[src/rtl/tvip_axi_channel_buffer.sv]
// Burst-aware FIFO for one AXI valid/ready channel. Store-and-forward mode holds beats until a
// complete burst is stored. It falls back to cut-through when the buffer is full.
module tvip_axi_channel_buffer #(
  parameter int unsigned WIDTH       = 64,
  parameter int unsigned DEPTH       = 4,
  parameter int unsigned PACKET_MODE = 0,
  localparam int unsigned CW         = $clog2(DEPTH) + 1
) (
  input  logic             i_aclk,
  input  logic             i_areset,
  input  logic             i_in_valid,
  output logic             o_in_ready,
  input  logic [WIDTH-1:0] i_in_payload,
  input  logic             i_in_last,
  output logic             o_out_valid,
  input  logic             i_out_ready,
  output logic [WIDTH-1:0] o_out_payload,
  output logic             o_out_last,
  output logic [CW-1:0]    o_count,
  output logic [CW-1:0]    o_packets
);

  localparam int unsigned PW = $clog2(DEPTH);

  logic [WIDTH:0]  r_mem [DEPTH];
  logic [PW-1:0]   r_wptr;
  logic [PW-1:0]   r_rptr;
  logic [CW-1:0]   r_count;
  logic [CW-1:0]   r_packets;

  logic            w_push;
  logic            w_pop;
  logic            w_full;
  logic            w_nonempty;
  logic [WIDTH:0]  w_head;

  // Ready is derived from registered state only, so a pop never opens it in the same cycle.
  always_comb begin
    w_full     = (r_count == CW'(DEPTH));
    w_nonempty = (r_count != '0);
    o_in_ready = !i_areset && !w_full;
    if (PACKET_MODE == 0) begin
      o_out_valid = w_nonempty;
    end else begin
      // A full buffer releases beats even without a complete burst, avoiding deadlock.
      o_out_valid = w_nonempty && ((r_packets != '0) || w_full);
    end
    w_push = i_in_valid && o_in_ready;
    w_pop  = o_out_valid && i_out_ready;
  end

  assign w_head        = r_mem[r_rptr];
  assign o_out_payload = w_head[WIDTH-1:0];
  assign o_out_last    = w_head[WIDTH];
  assign o_count       = r_count;
  assign o_packets     = r_packets;

  always_ff @(posedge i_aclk) begin
    if (w_push) begin
      r_mem[r_wptr] <= {i_in_last, i_in_payload};
    end
  end

  always_ff @(posedge i_aclk) begin
    if (i_areset) begin
      r_wptr    <= '0;
      r_rptr    <= '0;
      r_count   <= '0;
      r_packets <= '0;
    end else begin
      if (w_push) begin
        r_wptr <= r_wptr + PW'(1);
      end
      if (w_pop) begin
        r_rptr <= r_rptr + PW'(1);
      end
      r_count   <= r_count + CW'(w_push) - CW'(w_pop);
      r_packets <= r_packets + CW'(w_push && i_in_last) - CW'(w_pop && o_out_last);
    end
  end

endmodule
[config.mk]
export PLATFORM = ihp-sg13g2
export DESIGN_NAME = tvip_axi_channel_buffer
export DESIGN_NICKNAME = d
export VERILOG_FILES = /design/src/rtl/tvip_axi_channel_buffer.sv
export SDC_FILE = /design/constraint.sdc
export NUM_CORES = 1
export LEC_CHECK = 0
export ABC_AREA = 0
export BUFFER_PORTS_ARGS = -buffer_cell sg13g2_buf_2
export CORE_ASPECT_RATIO = 0.9
export CORE_UTILIZATION = 60
export CTS_BUF_LIST = sg13g2_buf_8
export CTS_CLUSTER_DIAMETER = 30
export DETAILED_ROUTE_END_ITERATION = 6
export PLACE_DENSITY = 0.85
export SYNTH_ARGS = -nofsm -noshare
export SYNTH_HDL_FRONTEND = slang
export SYNTH_SLANG_ARGS = --single-unit
[constraint.sdc]
create_clock -name i_aclk -period 2.1 [get_ports i_aclk]
set_clock_uncertainty 0.15 [all_clocks]
set_input_delay 0.42 -clock i_aclk [delete_from_list [all_inputs] [get_ports i_aclk]]
set_output_delay 0.42 -clock i_aclk [all_outputs]
set_load 0.05 [all_outputs]
==> results of run 1 <==
[sequential cells by signal, indices dropped and copies added, names as in the netlist, named ones only]
register,flops
r_rptr,2
r_wptr,2
o_count,3
o_packets,3
r_mem,260
[how the worst max path moves through the flow]
stage	from	to	depth (start not counted)
global placement	i_areset	r_mem[1][41]$_DFFE_PP_	7
CTS	flop	o_out_payload[2]	4
floorplan	flop	o_out_payload[10]	3
finish	flop	o_out_payload[33]	4
detailed placement	i_areset	r_mem[1][37]$_DFFE_PP_	7
global route	flop	o_out_payload[24]	4
[layer usage]
metal,vias to the layer above,routed length [µm]
Metal1,3778,-
Metal2,3156,19900
Metal3,44,16200
Metal4,0,254
Metal5,-,0
[cells in the final DEF, fill, tap and decap left out, drive strengths merged, types with 2 or more instances in the layout]
master / netlist / routed
a21oi: 8 / 8
a22oi: 2 / 2
and3: 2 / 2
and4: 2 / 2
buf: 52 / 319
dfrbpq: 272 / 272
inv: 4 / 42
mux2: 261 / 261
mux4: 65 / 65
nand2: 3 / 3
nand2b: 2 / 2
nand3: 3 / 3
nor2: 12 / 12
nor2b: 4 / 4
nor3: 4 / 4
nor4: 2 / 2
o21ai: 3 / 3
tiehi: 1 / 272
xnor2: 3 / 3
xor2: 2 / 2
[through the flow]
| step | hold slack, ns | std cells | util [%] |
|---|---|---|---|
| 3_5_place_dp | 0.138 | 1147 | 70.1 |
| 4_1_cts | 0.107 | 1288 | 77.7 |
| 3_3_place_gp | 0.126 | 1147 | 70.1 |
| 5_1_grt | 0.0842 | 1288 | 77.7 |
| 6_report | 0.134 | 1288 | 77.7 |
| 2_1_floorplan | 0.112 | 983 | - |
[where the power goes]
group	internal (mW)	switching, mW
registers	8.38	0.374
logic	1.05	1.06
clock network	3.68	1.83
total	13.1	3.26
[logic make-up after synthesis]
group	after synthesis	synth area share, %
DFF	272	60.7
xor gates and xnor gates	5	0.330
other	1	0.0330
muxes	326	32.8
AOI/OAI and AO/OA	14	0.636
and+or+nand+nor	38	1.71
buffers and inverters	56	3.78
[what timing repair did]
item / CTS / global route
setup endpoints to repair: 13 / 0
setup buffers: 0 / 0
resized for setup: 2 / 0
[cell type report]
type | count | area, µm²
clock buffers | 103 | 2430
clock inverters | 38 | 287
fillers | 1277 | 7970
inverters | 4 | 21.8
multi-input cells | 383 | 7800
flip-flops and latches | 272 | 13300
tie cells | 272 | 1970
repair buffers | 216 | 1930
==> summary.txt, run 1 <==
Outcome
  – Outcome: complete, but fails checks
  – Failing checks: max-fanout violations

Logic synthesis
  – Synth area leader: dfrbpq_1
  – Ys Warns: 1
  – Yosys reg bits: 272
  – Average instance area after synthesis: 30.8 µm²
  – Most instantiated library cell after synthesis: dfrbpq_1
  – Yosys cell types: 33
  – Main synth FF type: dfrbpq_1
  – Top post-synthesis cells by area: dfrbpq_1 61%, mux2_1 22%, mux4_1 11%, buf_8 2.5%, buf_2 0.58%
  – Post-Syn Area: 22000 µm²
  – Commonest cells in the netlist: 272 x dfrbpq_1, 261 x mux2_1, 65 x mux4_1, 23 x buf_8, 14 x buf_2
  – Syn Inst Count: 712
  – Post-synthesis sequential area ratio: 60.7%
  – Synth top area share: 60.7%

Global routing
  – Metal4 Use GR: 0%
  – Metal3 Use GR: 15.7%
  – First-pass GRT wire length: 56.6 mm
  – Global route overflow: 0
  – Vias in the first global route: 7963
  – Overall Global Routing Usage: 9.38%
  – Largest net degree at the start of global routing: 17
  – Metal2 GRT Util: 22.4%
  – Busiest grt layer: Metal2
  – Initial antenna violation count: 0

Critical path
  – WS Path Type: flop to output pin
  – Crit. End Element: output pin
  – Data required, critical path: 1.53 ns
  – Slowest-stage cell, CP: mux4_1
  – CP Data Arrival Time: 1.40 ns
  – CP top delay family: buffers and inverters
  – Reg-to-reg critical path startpoint: o_count[1]$_SDFF_PP0_
  – CP Max Fanout: 8
  – Crit path largest cell delay: 0.30 ns
  – Critical path buffers and inverters: 3
  – FF-to-FF path depth: 7
  – Reg2reg setup slack: 0.47 ns
  – RR Endpoint: r_mem[1][46]$_DFFE_PP_
  – Critical Path Start Type: flop
  – Worst path cell trace: buf_8 > buf_1 > mux4_1 > buf_2

Placement
  – Post-Place Setup Slack: 0.227 ns
  – Global placer's final weighted congestion: 0.516
  – DP HPWL: 26.6 mm
  – Placed cell area: 25000 µm²
  – IO Port Bufs: 141

Floorplanning
  – Die X: 237 µm
  – Chip height: 217 µm
  – # Taps: 0
  – Num ports: 142
  – Core area: 35700 µm²
  – Starting Density: 61.5%
  – FP Rows: 47
  – Die Area: 51200 µm²

Clock network
  – Clock sinks: 272
  – Htree depth: 4
  – Reg clk slew, reported paths: 0.03 ns
  – CTS tree: done
  – Worst skew pair latency: 0.33 ns
  – Clk buf depth: 3
  – Root Driver: buf_8
  – Number of buffers created by CTS: 86
  – Hold Buf Count CTS: 0

Finish
  – Antenna fix cells: 0
  – Area delta synth->final: 26.4%
  – Post-layout nets: 1304
  – Fraction of layout cells with a size suffix above 1: 22.7%
  – Final Cell Area: 27800 µm²

Power
  – LEAKAGE: 730 nW
  – PwrDens: 590 nW/µm²
  – Pwr Total: 16.4 mW
  – Peak supply drop: 15.9 mV

Min path
  – Min-delay src: i_areset
  – HP Class: input pin to flop
  – Hold endpoint: o_packets[0]$_SDFF_PP0_
  – Hold depth: 2

STA
  – Setup_tns: 0 ns
  – RSZ-0062 raised after global routing: no
  – Fin crit period: 1.97 ns
  – Final WS setup: 0.131 ns
  – Fmax: 508 MHz
  – Worst-margin pin slew: 0.310 ns
  – Final setup viols: 0
  – Slew Limit Headroom: 87.6%
  – Max-fanout violation count: 1
  – Final-report hold violation count: 0
  – Pins Over Slew Limit: 0
  – Fin crit share: 93.8%

Routing
  – Wirelength per Cell: 28.3 µm
  – Vias per inst: 5.42
  – Drt pass-1 iters: 4
  – Detailed-route via count: 6978
  – Post-route DRC: 0
  – Iteration-0 DRC Markers: 260
  – Final wirelength: 36.4 mm
  – Routed Antenna Nets: 0

Run
  – Max-cap violations: 0
(Power assumes the default switching activity.)
==> inputs of run 2 (changes only) <==
==> constraint.sdc (replaced) <==
create_clock -name i_aclk -period 2.1 [get_ports i_aclk]
set_clock_uncertainty 0.15 [all_clocks]
set_input_delay 0.525 -clock i_aclk [delete_from_list [all_inputs] [get_ports i_aclk]]
set_output_delay 0.525 -clock i_aclk [all_outputs]
set_load 0.05 [all_outputs]
==> summary.txt, run 2 (synthesis gave the netlist of run 1 again) <==
Outcome
  – Outcome: complete, but fails checks
  – Failing checks: max-fanout violations

Placement
  – DP HPWL: 26.7 mm (+0.25%)
  – Post-Place Setup Slack: 0.142 ns (-0.0850 ns)
  – Placed Instances: 1149 (+0.17%)
  – IO Port Bufs: 141 (unchanged)
  – Placed cell area: 25100 µm² (+0.39%)
  – Global placer's final weighted congestion: 0.517 (+0.29%)

Global routing
  – Global route overflow: 0 (unchanged)
  – Vias in the first global route: 7992 (+0.36%)
  – First-pass GRT wire length: 56.4 mm (-0.24%)
  – Largest net degree at the start of global routing: 17 (unchanged)
  – Overall Global Routing Usage: 9.33% (-0.048 points)
  – Initial antenna violation count: 0 (unchanged)

Critical path
  – WS Path Type: flop to output pin
  – CP Max Fanout: 8 (unchanged)
  – Crit path largest cell delay: 0.27 ns (-0.03 ns)
  – Slowest-stage cell, CP: mux4_1
  – Crit. End Element: output pin
  – Critical Path Start Type: flop
  – Worst path cell trace: buf_4 > buf_4 > mux4_1 > buf_2
  – CP Data Arrival Time: 1.32 ns (-0.08 ns)
  – Data required, critical path: 1.42 ns (-0.11 ns)
  – Crit-path most repeated cell: buf_4

Finish
  – Antenna fix cells: 0 (unchanged)
  – Post-layout nets: 1301 (-0.23%)
  – Largest reg by FF count: r_mem
  – Commonest non-fill, non-tap cell in the layout: tiehi
  – Area delta synth->final: 25.4%
  – Max reg flops: 260 (unchanged)
  – Final Non-Filler Cells: 1270 (-1.4%)
  – Fraction of layout cells with a size suffix above 1: 22.0% (-0.62 points)
  – Final Cell Area: 27500 µm² (-0.84%)
  – Most frequent cells in the layout: 272 x tiehi, 271 x dfrbpq_1, 261 x mux2_1

Clock network
  – Reg clk slew, reported paths: 0.03 ns (about the same)
  – Clock sinks: 272 (unchanged)
  – Post-CTS setup buffer count: 0 (unchanged)
  – Number of buffers created by CTS: 81 (-5.8%)
  – CTS tree: done
  – Clk buf depth: 3 (unchanged)
  – Worst skew pair latency: 0.32 ns (about the same)
  – Htree depth: 4 (unchanged)
  – Root Driver: buf_8

Routing
  – Routed Antenna Nets: 0 (unchanged)
  – Vias per inst: 5.45 (+0.62%)
  – Wirelength per Cell: 28.5 µm (+0.70%)
  – Detailed-route via count: 6923 (-0.79%)
  – Drt pass-1 iters: 4 (unchanged)
  – Post-route DRC: 0 (unchanged)
  – Final wirelength: 36.1 mm (-0.71%)
  – Iteration-0 DRC Markers: 228 (-12%)

Min path
  – HP Class: flop to flop

Power
  – Pwr Total: 15.9 mW (-3.2%)
  – PwrDens: 576 nW/µm² (-2.3%)
  – LEAKAGE: 744 nW (+1.8%)
  – Peak supply drop: 12.8 mV (-20%)

STA
  – Fin crit share: 95.1% (+1.4 points)
  – Fmax: 500 MHz (-1.4%)
  – Final setup viols: 0 (unchanged)
  – Worst Hold Slack: 0.164 ns (+0.0304 ns)
  – RSZ-0062 raised after global routing: yes
  – Final-report hold violation count: 0 (unchanged)
  – Fin crit period: 2.00 ns (+0.0287 ns)
  – Slew Limit Headroom: 89.0% (+1.4 points)
  – Pins Over Slew Limit: 0 (unchanged)
  – Max-fanout violation count: 1 (unchanged)
  – Final WS setup: 0.102 ns (-0.0287 ns)
  – Worst-margin pin slew: 0.275 ns (-0.0357 ns)

Floorplanning
  – Chip height: 217 µm (unchanged)
  – FP Rows: 47 (unchanged)
  – Starting Density: 61.5% (unchanged)
  – Die Area: 51200 µm² (unchanged)
  – Core area: 35700 µm² (unchanged)
  – # Taps: 0 (unchanged)
  – Num ports: 142 (unchanged)
  – Die X: 237 µm (unchanged)

Run
  – Max-cap violations: 0 (unchanged)
[run 2: cell types whose count changed in the layout (fill, tap and decap cells not counted)]
cell,previous run,this run
inv_4,12,2
buf_4,1,8
buf_8,107,100
buf_1,54,50
buf_2,157,153
inv_1,22,20
inv_2,8,10
[run 2: final cells by class]
class | count | area [µm²]
Sequential cell | 272 | 13300
Fill cell | 1277 | 8200
Multi-Input combinational cell | 383 | 7800
Clock buffer | 93 | 2190
Timing Repair Buffer | 218 | 2030
Tie cell | 272 | 1970
Clock inverter | 28 | 181
Inverter | 4 | 21.8
[run 2: routing by layer]
metal | vias to the layer above | wire length [µm] | global-route usage [%] | share of wire (%)
Metal5 | - | 0 | 0 | 0
Metal3 | 55 | 16000 | 15.4 | 44
Metal4 | 0 | 395 | 0 | 1.1
Metal1 | 3761 | - | - | -
Metal2 | 3107 | 19800 | 22.5 | 55
[run 2: worst paths after layout]
check                         startpoint                      end  slack, ns  cells past startpoint
setup / recovery                    flop        o_out_payload[31]       0.10                      4
hold / removal    r_mem[3][53]$_DFFE_PP_   r_mem[3][53]$_DFFE_PP_       0.16                      1
setup reg to reg                    flop  o_packets[1]$_SDFF_PP0_       0.49                      7
hold reg to reg   r_mem[3][53]$_DFFE_PP_   r_mem[3][53]$_DFFE_PP_       0.16                      1
[run 2: metrics by stage]
| stage | utilization (%) | setup TNS [ns] |
|---|---|---|
| floorplan | - | 0 |
| global placement | 70.4 | 0 |
| detailed placement | 70.4 | 0 |
| CTS | 77.0 | 0 |
| global route | 77.0 | -0.000250 |
| finish | 77.0 | 0 |
[run 2: timing repair]
action / 4_1_cts / 5_1_grt
pin swaps: 0 / 0
gates resized for setup: 2 / 1
endpoints found under the setup margin: 30 / 5
cloned: 0 / 0
hold buffers: 0 / 0
[run 2: critical path, delay by kind of cell (launching register included)]
kind	cells	cell delay, ns
mux	1	0.27
flops	1	0.25
buf+inv	3	0.49
[run 2: power breakdown]
part | switching, mW | internal (mW)
Sequential | 0.373 | 8.38
Combinational | 1.06 | 1.06
Clock | 1.68 | 3.29
